**src/rtl/dram_buffer_pkg.sv**
```systemverilog
// Shared constants and helpers for the DRAM controller staging FIFO.
// Holds the default geometry, the read-mode encodings and the pointer-width helper.
package dram_buffer_pkg;

    localparam int DRAM_BUF_DATA_W = 8;
    localparam int DRAM_BUF_DEPTH  = 16;

    localparam int FIFO_STD  = 0;
    localparam int FIFO_FWFT = 1;

    // Pointers carry one extra wrap bit above the RAM address.
    function automatic int ptr_width(input int depth);
        return $clog2(depth) + 1;
    endfunction

endpackage

```
**src/rtl/dram_buffer_mem.sv**
```systemverilog
// Simple dual-port storage for the staging FIFO: one write port and one
// registered read port, with no reset on the array or the read register.
module dram_buffer_mem
    import dram_buffer_pkg::*;
#(
    parameter int  DATA_W = DRAM_BUF_DATA_W,
    parameter int  DEPTH  = DRAM_BUF_DEPTH,
    localparam int ADDR_W = $clog2(DEPTH)
) (
    input  logic              clk,
    input  logic              we_i,
    input  logic [ADDR_W-1:0] waddr_i,
    input  logic [DATA_W-1:0] wdata_i,
    input  logic              re_i,
    input  logic [ADDR_W-1:0] raddr_i,
    output logic [DATA_W-1:0] rdata_o
);

    logic [DATA_W-1:0] mem_q [DEPTH];
    logic [DATA_W-1:0] rdata_q;

    // A read and a write to the same slot return the old contents.
    always_ff @(posedge clk) begin
        if (we_i) begin
            mem_q[waddr_i] <= wdata_i;
        end
        if (re_i) begin
            rdata_q <= mem_q[raddr_i];
        end
    end

    assign rdata_o = rdata_q;

endmodule

```
**src/rtl/dram_fifo_buffer.sv**
```systemverilog
// Staging FIFO between the command front-end and the DRAM datapath, with
// occupancy count, threshold flags, sticky error flags and optional FWFT reads.
module dram_fifo_buffer
    import dram_buffer_pkg::*;
#(
    parameter int  DATA_W    = DRAM_BUF_DATA_W,
    parameter int  DEPTH     = DRAM_BUF_DEPTH,
    parameter int  AF_THRESH = DEPTH - 2,
    parameter int  AE_THRESH = 2,
    parameter int  FWFT      = FIFO_STD,
    localparam int ADDR_W    = $clog2(DEPTH),
    localparam int PTR_W     = ptr_width(DEPTH)
) (
    input  logic              clk,
    input  logic              rst_n,
    input  logic              wr_en,
    input  logic [DATA_W-1:0] datain,
    input  logic              rd_en,
    output logic [DATA_W-1:0] dataout,
    output logic              valid_out,
    output logic              empty_flag,
    output logic              full_flag,
    output logic              almost_full,
    output logic              almost_empty,
    output logic [PTR_W-1:0]  count,
    output logic              overflow,
    output logic              underflow,
    input  logic              clr_err
);

    logic [PTR_W-1:0]  wr_ptr_q, wr_ptr_d;
    logic [PTR_W-1:0]  rd_ptr_q, rd_ptr_d;
    logic [PTR_W-1:0]  count_q, count_d;
    logic [PTR_W-1:0]  ram_cnt;
    logic              empty_q, full_q, af_q, ae_q;
    logic              valid_q, valid_d;
    logic              hold_q, hold_d;
    logic              seen_q, seen_d;
    logic              ovf_q, ovf_d;
    logic              udf_q, udf_d;
    logic              rd_acc, wr_acc, ram_re, rd_adv;
    logic [DATA_W-1:0] ram_rdata;

    dram_buffer_mem #(
        .DATA_W (DATA_W),
        .DEPTH  (DEPTH)
    ) u_mem (
        .clk     (clk),
        .we_i    (wr_acc),
        .waddr_i (wr_ptr_q[ADDR_W-1:0]),
        .wdata_i (datain),
        .re_i    (ram_re),
        .raddr_i (rd_ptr_q[ADDR_W-1:0]),
        .rdata_o (ram_rdata)
    );

    // In FWFT mode the RAM read register doubles as the head-word holding
    // register; hold_q marks it occupied and it is included in count.
    always_comb begin
        rd_acc  = rd_en && !empty_q;
        wr_acc  = wr_en && (!full_q || rd_acc);
        ram_cnt = wr_ptr_q - rd_ptr_q;
        ram_re  = 1'b0;
        rd_adv  = 1'b0;
        hold_d  = hold_q;

        if (FWFT == FIFO_FWFT) begin
            if ((ram_cnt != '0) && (hold_q ? rd_acc : !rd_acc)) begin
                ram_re = 1'b1;
                rd_adv = 1'b1;
                hold_d = 1'b1;
            end else if (rd_acc) begin
                rd_adv = !hold_q;
                hold_d = 1'b0;
            end
        end else begin
            ram_re = rd_acc;
            rd_adv = rd_acc;
            hold_d = 1'b0;
        end

        wr_ptr_d = wr_ptr_q + PTR_W'(wr_acc);
        rd_ptr_d = rd_ptr_q + PTR_W'(rd_adv);
        count_d  = count_q + PTR_W'(wr_acc) - PTR_W'(rd_acc);
        valid_d  = rd_acc;
        seen_d   = seen_q | ram_re;

        ovf_d = ovf_q;
        if (wr_en && full_q && !rd_acc) begin
            ovf_d = 1'b1;
        end else if (clr_err) begin
            ovf_d = 1'b0;
        end

        udf_d = udf_q;
        if (rd_en && empty_q) begin
            udf_d = 1'b1;
        end else if (clr_err) begin
            udf_d = 1'b0;
        end
    end

    always_ff @(posedge clk or negedge rst_n) begin
        if (!rst_n) begin
            wr_ptr_q <= '0;
            rd_ptr_q <= '0;
            count_q  <= '0;
            empty_q  <= 1'b1;
            full_q   <= 1'b0;
            af_q     <= 1'b0;
            ae_q     <= 1'b1;
            valid_q  <= 1'b0;
            hold_q   <= 1'b0;
            seen_q   <= 1'b0;
            ovf_q    <= 1'b0;
            udf_q    <= 1'b0;
        end else begin
            wr_ptr_q <= wr_ptr_d;
            rd_ptr_q <= rd_ptr_d;
            count_q  <= count_d;
            empty_q  <= (count_d == '0);
            full_q   <= (count_d == PTR_W'(DEPTH));
            af_q     <= (count_d >= PTR_W'(AF_THRESH));
            ae_q     <= (count_d <= PTR_W'(AE_THRESH));
            valid_q  <= valid_d;
            hold_q   <= hold_d;
            seen_q   <= seen_d;
            ovf_q    <= ovf_d;
            udf_q    <= udf_d;
        end
    end

    // The read register is not reset, so dataout reads zero until its first load.
    assign dataout      = seen_q ? ram_rdata : '0;
    assign valid_out    = (FWFT == FIFO_FWFT) ? !empty_q : valid_q;
    assign empty_flag   = empty_q;
    assign full_flag    = full_q;
    assign almost_full  = af_q;
    assign almost_empty = ae_q;
    assign count        = count_q;
    assign overflow     = ovf_q;
    assign underflow    = udf_q;

endmodule

```
**config.mk**
```make
export PLATFORM = asap7
export DESIGN_NAME = dram_fifo_buffer
export DESIGN_NICKNAME = d
export VERILOG_FILES = /design/src/rtl/dram_buffer_pkg.sv /design/src/rtl/dram_buffer_mem.sv /design/src/rtl/dram_fifo_buffer.sv
export SDC_FILE = /design/constraint.sdc
export NUM_CORES = 1
export LEC_CHECK = 0
export ABC_AREA = 1
export BUFFER_PORTS_ARGS = -buffer_cell BUFx2_ASAP7_75t_R
export CAP_MARGIN = 15
export CORE_ASPECT_RATIO = 1.1
export CORE_MARGIN = 1
export CORE_UTILIZATION = 56
export CORNER = WC
export DETAILED_ROUTE_END_ITERATION = 12
export PLACE_DENSITY = 0.78
export SYNTH_ARGS = -nofsm -noshare
export SYNTH_HDL_FRONTEND = slang
export SYNTH_SLANG_ARGS = --single-unit
```
**constraint.sdc**
```tcl
# times in ps, capacitances in fF
create_clock -name clk -period 522 [get_ports clk]
set_input_delay 26.1 -clock clk [delete_from_list [all_inputs] [get_ports clk]]
set_output_delay 26.1 -clock clk [all_outputs]
set_load 3 [all_outputs]
```
* Word-level counts from Yosys, hierarchy flattened
Memory sizes are Yosys's and may differ from the RTL's. A register that Yosys moved wholly into a read port is not among the register bits. Cells that the tools add are included.
Cells by class: reductions and logical operators 12, $add $sub $neg 4, muxes and demuxes 6, bitwise operators 1, order comparisons 2, equality and inequality tests 1
Operators with widths (count):
- 5-bit by 1-bit adder with 5-bit output | 3
- 8-bit two-way mux | 1
- 5-bit equality test (second input constant) | 1
- 5-bit by 4-bit greater-or-equal comparator with 1-bit output (second input constant) | 1
- 5-bit by 2-bit less-or-equal comparator with 1-bit output (second input constant) | 1
- 1-bit logical AND | 5
- 5-bit zero test | 1
- 1-bit two-way mux | 5
- 5-bit by 1-bit subtractor with 5-bit output | 1
- 2-bit nonzero test | 2
- 1-bit zero test | 3
- 1-bit logical OR | 1
- 1-bit OR | 1
Storage, ports and cells: input port bits 13, output and inout port bits 20, logic and storage cells 38, memories kept 1, register bits 23, memory bits (writable) 128
Memories:
- u_mem.mem_q | depth 16, width 8, read ports 1, clocked after memory_dff 1, write ports 1, RTL line dram_buffer_mem.sv:19 | logic [DATA_W-1:0] mem_q [DEPTH];

* Depth between registers and ports, before layout
Gate-level depths: netlist of the first run.
depth in word-level cells 7, mapped depth 12, mapped depth without buffers 12

* By module
Synthesis of the first run repeated with hierarchy kept, for this count alone.
Unflattened totals: cell total of the unflattened synthesis 930, area total of the unflattened synthesis 122.953 um^2
Modules (own cells, without submodules):
- dram_buffer_mem | cells an instance 810, sequential area each 39.658 um^2, area an instance 105.618 um^2, times used 1
- dram_fifo_buffer | cells an instance 120, sequential area each 7.961 um^2, area an instance 17.336 um^2, times used 1

* Least setup slack after synthesis of the first run
OpenSTA, ideal clock, no wires.
path kind reg-to-reg, from register empty_q (netlist: empty_flag), to register empty_q (netlist: empty_flag), stages on the path, launching flop included 13, path buffers 0, required time 485.8 ps, setup time 36.2 ps, clock period less this slack 515.5 ps, setup slack 6.5 ps, arrival time 479.4 ps, cell sequence DFFASRHQNx1 NAND2x2 NOR2x1 INVx2 AOI21x1 FAx1 INVx1 OAI21x1 OAI21x1 OR2x2 NAND2x1 INVx1 NOR2x1
On the way: word-level cells in the longest chain between the ends 7
Ends and longest elaborated chain:
- start, declared | RTL line dram_fifo_buffer.sv:35 | logic empty_q, full_q, af_q, ae_q;
- start signal, assigned | RTL line dram_fifo_buffer.sv:121 | empty_q <= (count_d == '0);
- 1-bit zero test (*)
- 1-bit logical AND (*) | RTL line dram_fifo_buffer.sv:60 | rd_acc = rd_en && !empty_q;
- 1-bit logical OR | RTL line dram_fifo_buffer.sv:61 | wr_acc = wr_en && (!full_q || rd_acc);
- 1-bit logical AND | RTL line dram_fifo_buffer.sv:61
- 5-bit by 1-bit adder with 5-bit output | RTL line dram_fifo_buffer.sv:84 | count_d = count_q + PTR_W'(wr_acc) - PTR_W'(rd_acc);
- 5-bit by 1-bit subtractor with 5-bit output (*) | RTL line dram_fifo_buffer.sv:84
- named net count_d[4] | RTL line dram_fifo_buffer.sv:33 | logic [PTR_W-1:0] count_q, count_d;
- 5-bit zero test (*) | RTL line dram_fifo_buffer.sv:121
Mark *: on every way through the listed nets, which the timed path passes. The rest lies on a longest branch. A chain may end at the register's enable or synchronous reset.

* Worst setup path after layout of the first run
from register empty_q (netlist: empty_flag), to memory u_mem.mem_q[13][1] (netlist name)
On the way: word-level cells in the longest chain between the ends 6
Ends and longest elaborated chain:
- 1-bit zero test
- 1-bit logical AND | RTL line dram_fifo_buffer.sv:60
- 1-bit logical OR | RTL line dram_fifo_buffer.sv:61
- 1-bit logical AND | RTL line dram_fifo_buffer.sv:61
- 1-bit two-way mux | RTL line dram_buffer_mem.sv:24 | if (we_i) begin
- 1-bit two-way mux (not written as such) | RTL line dram_buffer_mem.sv:25 | mem_q[waddr_i] <= wdata_i;
- end, declared | RTL line dram_buffer_mem.sv:19
Every way passes these cells.

==> metrics.txt, run 1 <==
Min-Delay Path Class primary input to register; I/O Pins 33; # Max-Cap Violations 0; cells after synthesis 886; Post-Syn Area 115 um2; Synth area leaders DFFHQNx1, AO21x1, NAND2x1; Die ar. 266 um2; Num CTS Buffers 17; Via density 7.47; fin area 127 um2; total track usage 11.3%; Core ar. 202 um2; CTS tree built; maximum VDD drop 5.50 mV; setup TNS 0 ps; WL M2 867 um; CTS clk-pin slew, worst paths 26 ps; RD Place Congestion 0.591; arrival time worst endpoint 606 ps; Max clock buf depth 2; Worst EP required 629 ps; Final Skew 9.82 ps; crit start category register; worst reg2reg startpoint empty_flag$_DFF_PN1_; final wirelength 2430 um; worst path cell trace NAND2x2, BUFx2, AO21x2, NOR2x2, NAND2x2, NOR2x2, NOR2x1, AO21x1, BUFx2; hold path depth 4; placed insts 1,001; Antenna Nets Post-Route 0; largest net degree at the start of global routing 72; final worst-path cycle share 95.8%; top cell type by total area after synthesis DFFHQNx1; CP peak stage delay 111 ps; Congestion Overflow GR 0; M3 WL 1310 um; placed instance area 118 um2; actual slew at the worst max-slew pin 253 ps; H-tree level count 4; final slew viol count 0; Fmax 2000 MHz; root buffer cell BUFx4; final setup violation count 0; Worst setup EP type register; die width 15.6 um; endpoints failing hold 0; Starting DRT DRC Count 219; Slowest-stage cell, CP DFFASRHQNx1; Non-Filler Instances 1,070; crit path kind register to register; vias in the first global route 7,177; drt wl/cell 2.27 um; cell count of the worst reg-to-reg path 9; CTS resizes 0; worst hold endpoint wr_ptr_q[0]$_DFF_PN0_; status completed; Pwr Density 14,200 mW/mm2; Starting Density 56.8%; IO buf count 32; Reg2Reg Capture Point u_mem.mem_q[13][1]$_DFFE_PP_; row count 55; first-pass GRT wire length 3760 um; Final nets 961; leak pwr 1300 nW; chip height 17.0 um; latest clock arrival within the worst-skew pair 127 ps; Avg Cell Area, Syn 0.129 um2; Ant. Diodes 0; top cell type's share of synthesized area 34.6%; synth unique cells 32; share of post-route cells with drive strength above 1 18.8%; via count 7,994; sequential-to-total area share from yosys stat 41.5%; RSZ-0062 raised after global routing false; R2R setup slack 22 ps; Slew headroom 20.8%; Final HPWL DP 1590 um; DR WL M4 205 um; critical hold path startpoint wr_en; Yosys warning total 1; DR pass1 iterations 4; post-layout minimum cycle time 500 ps; Layout area overhead 10.8%; Synth Register Bits 157; CTS Sinks 157; # DRC 0; Tot Pwr 1.81 mW; Worst Path Max Fanout 16
## through the flow
step	utilization [%]	setup WS, ps	hold slack, ps
after detailed placement	58.3	10.5	60.8
after global placement	58.3	16.0	60.7
final	62.9	22.1	2.33
after global routing	62.9	2.35	0.249
after floorplan	-	6.49	-16.7
after CTS	62.7	12.5	1.15
## worst max-delay path by stage
stage | slack [ps] | start | to | cells past startpoint
6_report | 22 | empty_flag$_DFF_PN1_ | u_mem.mem_q[13][1]$_DFFE_PP_ | 9
5_1_grt | 2 | empty_flag$_DFF_PN1_ | empty_flag$_DFF_PN1_ | 12
4_1_cts | 13 | empty_flag$_DFF_PN1_ | empty_flag$_DFF_PN1_ | 12
3_5_place_dp | 11 | empty_flag$_DFF_PN1_ | empty_flag$_DFF_PN1_ | 12
3_3_place_gp | 16 | empty_flag$_DFF_PN1_ | empty_flag$_DFF_PN1_ | 12
2_1_floorplan | 6 | empty_flag$_DFF_PN1_ | empty_flag$_DFF_PN1_ | 12
## final cells by class
class | instances | area, um2
timing repair buffer | 92 | 7.26
fill | 1014 | 75.0
tap | 110 | 3.21
clock inverter | 10 | 1.43
tie | 21 | 0.919
clock buffer | 22 | 5.19
inverter | 52 | 2.41
sequential | 157 | 47.6
multi-input combinational | 606 | 59.0
## what timing repair did
item / CTS / global route
setup buffers: 0 / 1
endpoints found under the hold margin: 56 / 8
setup endpoints to repair: 0 / 12
hold buffers: 33 / 3
## worst max-delay path, delay by kind of cell (launching register included)
family / cells / cell delay (ps)
AND/OR/NAND/NOR: 5 / 207
buffers and inverters: 2 / 73
flip-flops: 1 / 111
AO/OA/AOI/OAI: 2 / 79
## layer usage
metal | part of all wire, % | GRT usage (%)
M3 | 54 | 25.2
M2 | 36 | 24.5
M7 | 0 | 0
M4 | 8.4 | 2.48
M5 | 2.0 | 2.32
M6 | 0 | 0
## power breakdown
part	leakage, nW	total (mW)	internal [mW]	switching, mW
Combinational	697	0.864	0.385	0.478
Clock	128	0.298	0.177	0.121
Sequential	472	0.645	0.546	0.0985
Total	1300	1.81	1.11	0.697
## placed cells by master, fill, tap and decap left out, types with 3 or more instances in the layout
master	synthesis	layout
INVx2	6	7
BUFx10	0	16
DFFASRHQNx1	21	21
AOI21x1	49	49
NAND3x1	9	9
OAI21x1	54	54
OA21x2	6	6
INVx6	0	4
DFFHQNx1	136	136
NAND2x1	95	95
XOR2x2	10	10
NOR2x1	60	60
BUFx24	0	4
OR3x1	65	65
AND2x2	11	11
AO21x2	9	9
OAI22x1	3	3
TIEHIx1	1	21
AOI22x1	5	5
BUFx6f	5	6
AO21x1	213	213
BUFx2	54	83
INVx1	46	45
NOR2x2	5	5
NAND2x2	3	3
## synth_stat cells
| cell | number |
|---|---|
| AND2x2 | 11 |
| NOR3x1 | 1 |
| AO21x1 | 213 |
| OAI22x1 | 3 |
| BUFx5 | 1 |
| BUFx6f | 5 |
| BUFx3 | 10 |
| NAND2x2 | 3 |
| XNOR2x2 | 1 |
| AO21x2 | 9 |
| OR2x2 | 1 |
| FAx1 | 1 |
| XOR2x2 | 10 |
| AND2x4 | 1 |
| OR3x1 | 65 |
| AOI211x1 | 1 |
| BUFx2 | 54 |
| AOI21x1 | 49 |
| DFFHQNx1 | 136 |
| DFFASRHQNx1 | 21 |
| NOR2x1 | 60 |
| INVx1 | 46 |
| TIEHIx1 | 1 |
| OR3x2 | 2 |
| AOI22x1 | 5 |
| INVx2 | 6 |
| OAI21x1 | 54 |
| NOR2x2 | 5 |
| OA21x2 | 6 |
| NAND3x1 | 9 |
| AO22x1 | 1 |
| NAND2x1 | 95 |
## cell families after synthesis
family | Yosys count | synth area share, %
AO/OA/AOI/OAI | 341 | 29.3
XOR/XNOR | 11 | 1.54
adder cells (fa/ha/maj) | 1 | 0.178
buffers and inverters | 122 | 6.99
flip-flops | 157 | 41.5
other | 1 | 0.0381
AND/OR/NAND/NOR | 253 | 20.4
## flip-flops by register name, indices dropped and copies added (netlist names)
signal,flops
valid_out,1
full_flag,1
count,5
overflow,1
underflow,1
almost_empty,1
rd_ptr_q,4
wr_ptr_q,4
u_mem.mem_q,128
almost_full,1
u_mem.rdata_o,8
empty_flag,1
seen_q,1
Note: power is estimated with default switching activity, not from simulation.
==> run 2: changes to the inputs <==
RECOVER_POWER = 50   (was default)
==> run 2 against run 1 <==
  * The flow now finishes with violations (slew limit)
  * Maximum frequency fell by 1.1%
  * Largest power group unchanged
  * First-iteration DRC count stayed put
  * Clock skew stayed put
  * Setup slack got worse by 5.5 ps
  * Highest routed layer unchanged
==> metrics.txt, run 2 (synthesis gave the netlist of run 1 again) <==
status complete, but fails checks (was completed); failing checks slew limit; via count 7,994 (unchanged); Fmax 1980 MHz (was 2000 MHz); # Max-Cap Violations 0 (unchanged); Final nets 961 (unchanged); CTS clk-pin slew, worst paths 26 ps (about the same); Final HPWL DP 1590 um (unchanged); post-layout minimum cycle time 505 ps (was 500 ps); Slew headroom -10.9% (was 20.8%); maximum VDD drop 5.29 mV (was 5.50 mV); crit path kind register to register (unchanged); Non-Filler Instances 1,070 (unchanged); largest net degree at the start of global routing 72 (unchanged); final wirelength 2430 um (unchanged); Via density 7.47 (unchanged); latest clock arrival within the worst-skew pair 127 ps (about the same); actual slew at the worst max-slew pin 355 ps (was 253 ps); RSZ-0062 raised after global routing false (unchanged); DR WL M4 205 um (unchanged); Ant. Diodes 0 (unchanged); chip height 17.0 um (unchanged); share of post-route cells with drive strength above 1 18.6% (was 18.8%); endpoints failing hold 0 (unchanged); root buffer cell BUFx4 (unchanged); final hold slack 2.33 ps (about the same); setup TNS 0 ps (unchanged); Final Skew 9.82 ps (unchanged); WL M2 867 um (unchanged); Max clock buf depth 2 (unchanged); footprint of the multi-input gates 59.0 um2 (unchanged); Starting Density 56.8% (unchanged); row count 55 (unchanged); RD Place Congestion 0.591 (unchanged); Antenna Nets Post-Route 0 (unchanged); Starting DRT DRC Count 219 (unchanged); Core ar. 202 um2 (unchanged); Num CTS Buffers 17 (unchanged); Min-Delay Path Class primary input to register (unchanged); Die ar. 266 um2 (unchanged); Fillers 1,017 (was 1,014); Pwr Density 14,200 mW/mm2 (about the same); CTS tree built (unchanged); Worst EP required 617 ps (was 629 ps); register area 47.6 um2 (unchanged); crit start category register (unchanged); max reg flops 128 (unchanged); I/O Pins 33 (unchanged); DR pass1 iterations 4 (unchanged); total track usage 11.3% (unchanged); CTS resizes 0 (unchanged); commonest non-fill, non-tap cell in the layout AO21x1 (unchanged); Tot Pwr 1.81 mW (about the same); final slew viol count 67 (was 0); IO buf count 32 (unchanged); die width 15.6 um (unchanged); placed instance area 118 um2 (unchanged); Layout area overhead 10.7% (was 10.8%); placed insts 1,001 (unchanged); final worst-path cycle share 96.8% (was 95.8%); H-tree level count 4 (unchanged); most frequent cells in the layout AO21x1, DFFHQNx1, NAND2x1, BUFx2, OR3x1 (unchanged); first-pass GRT wire length 3760 um (unchanged); CTS Sinks 157 (unchanged); Congestion Overflow GR 0 (unchanged); Reg with most FFs u_mem.mem_q (unchanged); vias in the first global route 7,177 (unchanged); fin area 127 um2 (about the same); Worst Path Max Fanout 20 (was 16); M3 WL 1310 um (unchanged); # DRC 0 (unchanged); Worst setup EP type register (unchanged); arrival time worst endpoint 601 ps (was 606 ps); final setup violation count 0 (unchanged); leak pwr 1290 nW (was 1300 nW); drt wl/cell 2.27 um (unchanged)
[run 2: power breakdown]
group	internal (mW)	leakage (nW)	switching (mW)	total (mW)
sequential	0.546	472	0.0983	0.645
combinational	0.386	694	0.478	0.864
clock	0.177	128	0.121	0.298
[run 2: path summary, 6_finish.rpt]
check                      cells after the start  slack (ps)                    startpoint                           end
setup / recovery                               7          17          empty_flag$_DFF_PN1_         rd_ptr_q[3]$_DFF_PN0_
max in group asynchronous                      5         416                         rst_n        almost_empty$_DFF_PN1_
hold / removal                                 4           2                         wr_en         wr_ptr_q[0]$_DFF_PN0_
min in group asynchronous                      5           9                         rst_n         rd_ptr_q[0]$_DFF_PN0_
setup reg to reg                               7          17          empty_flag$_DFF_PN1_         rd_ptr_q[3]$_DFF_PN0_
hold reg to reg                                2          94  u_mem.mem_q[11][0]$_DFFE_PP_  u_mem.mem_q[11][0]$_DFFE_PP_
[run 2: area by class of cell]
type                       count  share of cell area (%)
tie                           21                   0.723
clock buffer                  22                    4.09
tap                          110                    2.53
multi-input combinational    606                    46.5
timing repair buffer          92                    5.67
clock inverter                10                    1.13
sequential                   157                    37.5
inverter                      52                    1.88
[run 2: routing by layer]
layer	track usage [%]	share of wire, %	vias to the layer above
M1	-	-	3073
M2	24.5	36	4417
M3	25.2	54	452
M4	2.48	8.4	52
M5	2.32	2.0	0
M6	0	0	0
M7	0	0	-
[run 2: critical path, cell delays in order, from the launching register on]
cell	delay [ps]
DFFASRHQNx1	111
NAND2x2	28
BUFx2	44
BUFx2	94
NOR2x1	54
NAND2x1	47
NOR2x1	25
XOR2x2	58
[run 2: what timing repair did]
action,CTS,global route
setup buffers,0,1
endpoints found under the setup margin,0,12
hold buffers,33,3
hold endpoints to repair,56,8
[run 2: per-stage QoR]
stage / util (%) / worst slack (ps)
floorplan: - / 6.49
global placement: 58.3 / 16.0
detailed placement: 58.3 / 10.5
CTS: 62.7 / 12.5
global route: 62.8 / 2.12
finish: 62.8 / 16.6
==> run 3: changes to the inputs <==
CORE_ASPECT_RATIO = default   (was 1.1)
==> run 3 against run 2 <==
  * The run now ends clean
  * Sequential cell count did not move
  * Clock power increased by 4%
  * Count of clock-buffer cells in the layout up 4
  * Global-route usage about the same
  * Register-to-register slack better by 11 ps
  * Hold slack better by 5.5 ps
  * Routed wire length is 0.29% higher
  * Cell count shrank 0.19%
  * Via count rose by 0.45%
  * Power is 0.26% higher
  * Setup slack improved by 11 ps
  * Sequential share of layout area about the same
  * Critical path type unchanged
  * Largest cell class unchanged
  * Highest routed layer unchanged
==> metrics.txt, run 3 (synthesis gave the netlist of run 1 again) <==
crit path buf inv count 2 (unchanged); placed insts 996 (was 1,001); CTS clk-pin slew, worst paths 26 ps (about the same); Layout area overhead 10.6% (was 10.7%); Final HPWL DP 1590 um (about the same); # DRC 0 (unchanged); via count 8,030 (was 7,994); RSZ-0062 raised after global routing false (unchanged); RD Place Congestion 0.580 (was 0.591); cell count of the worst reg-to-reg path 7 (unchanged); switching pwr 686 uW (was 697 uW); R2R setup slack 27 ps (was 17 ps); final setup violation count 0 (unchanged); M3 WL 1270 um (was 1310 um); endpoints failing hold 0 (unchanged); placed instance area 117 um2 (was 118 um2); CP peak stage delay 106 ps (was 111 ps); post-route core utilization 63.4% (was 62.8%); Core ar. 200 um2 (was 202 um2); Non-Filler Instances 1,068 (was 1,070); DR WL M4 258 um (was 205 um); max reg flops 128 (unchanged); clock share of power 17.2% (was 16.5%); crit path launch empty_flag$_DFF_PN1_ (unchanged); Via density 7.52 (was 7.47); Ant. Diodes 0 (unchanged); Critical Path Stages 7 (unchanged); Num CTS Buffers 17 (unchanged); root buffer cell BUFx4 (unchanged); worst setup path end rd_ptr_q[3]$_DFF_PN0_ (unchanged); CP top delay family simple AND/OR/NAND/NOR gates (unchanged); I/O Pins 33 (unchanged); total track usage 11.3% (about the same); IO buf count 32 (unchanged); footprint of the multi-input gates 59.0 um2 (about the same); Worst EP required 615 ps (was 617 ps); # Max-Cap Violations 0 (unchanged); Fmax 2020 MHz (was 1980 MHz); post-layout minimum cycle time 495 ps (was 505 ps); Antenna Nets Post-Route 0 (unchanged); final worst-path cycle share 94.7% (was 96.8%); DR pass1 iterations 4 (unchanged); largest net degree at the start of global routing 72 (unchanged); final wirelength 2440 um (was 2430 um); row count 52 (was 55); drt wl/cell 2.28 um (was 2.27 um); commonest non-fill, non-tap cell in the layout AO21x1 (unchanged); worst path cell trace NAND2x2, BUFx2, BUFx2, NOR2x1, NAND2x1, NOR2x1, XOR2x2 (unchanged); first-pass GRT wire length 3790 um (was 3760 um); Worst Path Max Fanout 20 (unchanged); Max clock buf depth 2 (unchanged); Reg with most FFs u_mem.mem_q (unchanged); status completed (was complete, but fails checks); critical hold path startpoint datain[6] (was wr_en); CTS resizes 0 (unchanged); H-tree level count 4 (unchanged); Fillers 1,026 (was 1,017); Starting Density 57.3% (was 56.8%); Final nets 965 (was 961); latest clock arrival within the worst-skew pair 130 ps (was 127 ps); final slew viol count 0 (was 67); die width 16.3 um (was 15.6 um); worst reg2reg startpoint empty_flag$_DFF_PN1_ (unchanged); leak pwr 1300 nW (was 1290 nW); CTS tree built (unchanged); most frequent cells in the layout AO21x1, DFFHQNx1, NAND2x1, BUFx2, OR3x1 (unchanged); Starting DRT DRC Count 130 (was 219); Reg2Reg Capture Point rd_ptr_q[3]$_DFF_PN0_ (unchanged); Comb power frac 47.3% (was 47.8%); switch share 37.9% (was 38.6%); crit start category register (unchanged); setup TNS 0 ps (unchanged); Tot Pwr 1.81 mW (about the same); Worst setup EP type register (unchanged); register area 47.6 um2 (unchanged); arrival time worst endpoint 588 ps (was 601 ps); maximum VDD drop 4.24 mV (was 5.29 mV); actual slew at the worst max-slew pin 227 ps (was 355 ps); Slowest-stage cell, CP DFFASRHQNx1 (unchanged); Pwr Density 14,300 mW/mm2 (was 14,200 mW/mm2); CTS Sinks 157 (unchanged); vias in the first global route 7,259 (was 7,177); Final Skew 11.3 ps (was 9.82 ps); P_int 1.12 mW (was 1.11 mW); chip height 16.3 um (was 17.0 um); Seq pwr share 35.5% (was 35.7%); Die ar. 266 um2 (about the same); fin area 127 um2 (about the same); crit path kind register to register (unchanged); Slew headroom 29.0% (was -10.9%); Min-Delay Path Class primary input to register (unchanged); WL M2 865 um (was 867 um); share of post-route cells with drive strength above 1 19.0% (was 18.6%); Congestion Overflow GR 0 (unchanged)
[run 3: changes by cell type in the layout (fill, tap and decap cells not counted), moves of 2 or more]
cell,previous run,this run
BUFx2,85,93
BUFx6f,6,1
BUFx3,1,3
INVx6,4,2
[run 3: timing repair]
item | in CTS | in global routing
endpoints found under the hold margin | 55 | 3
endpoints found under the setup margin | 0 | 1
hold buffers | 34 | 2
setup buffers | 0 | 4
[run 3: area by class of cell]
cell class                 count  share of cell area, %
clock buffer                  26                   4.71
sequential                   157                   37.5
clock inverter                 6                  0.632
tie                           21                  0.724
multi-input combinational    606                   46.5
inverter                      52                   1.87
timing repair buffer          96                   5.68
tap                          104                   2.39
[run 3: metrics by stage]
step | setup WS (ps) | hold WS, ps
finish | 27.4 | 7.88
global route | 7.21 | 0.198
detailed placement | 1.85 | 65.4
floorplan | 6.49 | -16.7
global placement | 10.8 | 62.8
CTS | 5.10 | 1.10
[run 3: routing by layer]
metal	vias up	GRT usage [%]	share of wire, %
M1	3081	-	-
M2	4410	26.2	35
M3	494	24.1	52
M4	45	2.73	11
M5	0	1.63	1.7
M6	0	0	0
M7	-	0	0
[run 3: power by group through the flow]
| stage | Clock [mW] | Combinational, mW | Sequential (mW) |
|---|---|---|---|
| 2_1_floorplan | 0 | 0.761 | 0.634 |
| 3_3_place_gp | 0 | 0.839 | 0.652 |
| 3_5_place_dp | 0 | 0.847 | 0.653 |
| 4_1_cts | 0.311 | 0.856 | 0.643 |
| 5_1_grt | 0.320 | 0.900 | 0.651 |
| 6_report | 0.311 | 0.858 | 0.643 |
[run 3: worst min-delay path by stage]
| stage | cells after the start | to | slack [ps] |
|---|---|---|---|
| 2_1_floorplan | 0 | almost_empty$_DFF_PN1_ | -17 |
| 3_3_place_gp | 1 | seen_q$_DFF_PN0_ | 63 |
| 3_5_place_dp | 1 | seen_q$_DFF_PN0_ | 65 |
| 4_1_cts | 4 | u_mem.mem_q[13][7]$_DFFE_PP_ | 1 |
| 5_1_grt | 4 | u_mem.mem_q[1][6]$_DFFE_PP_ | 0.2 |
| 6_report | 4 | u_mem.mem_q[1][6]$_DFFE_PP_ | 8 |
[run 3: worst min-delay path, cell delays in order]
cell and delay (ps):
BUFx2 23, BUFx2 31, BUFx2 37, AO21x2 38
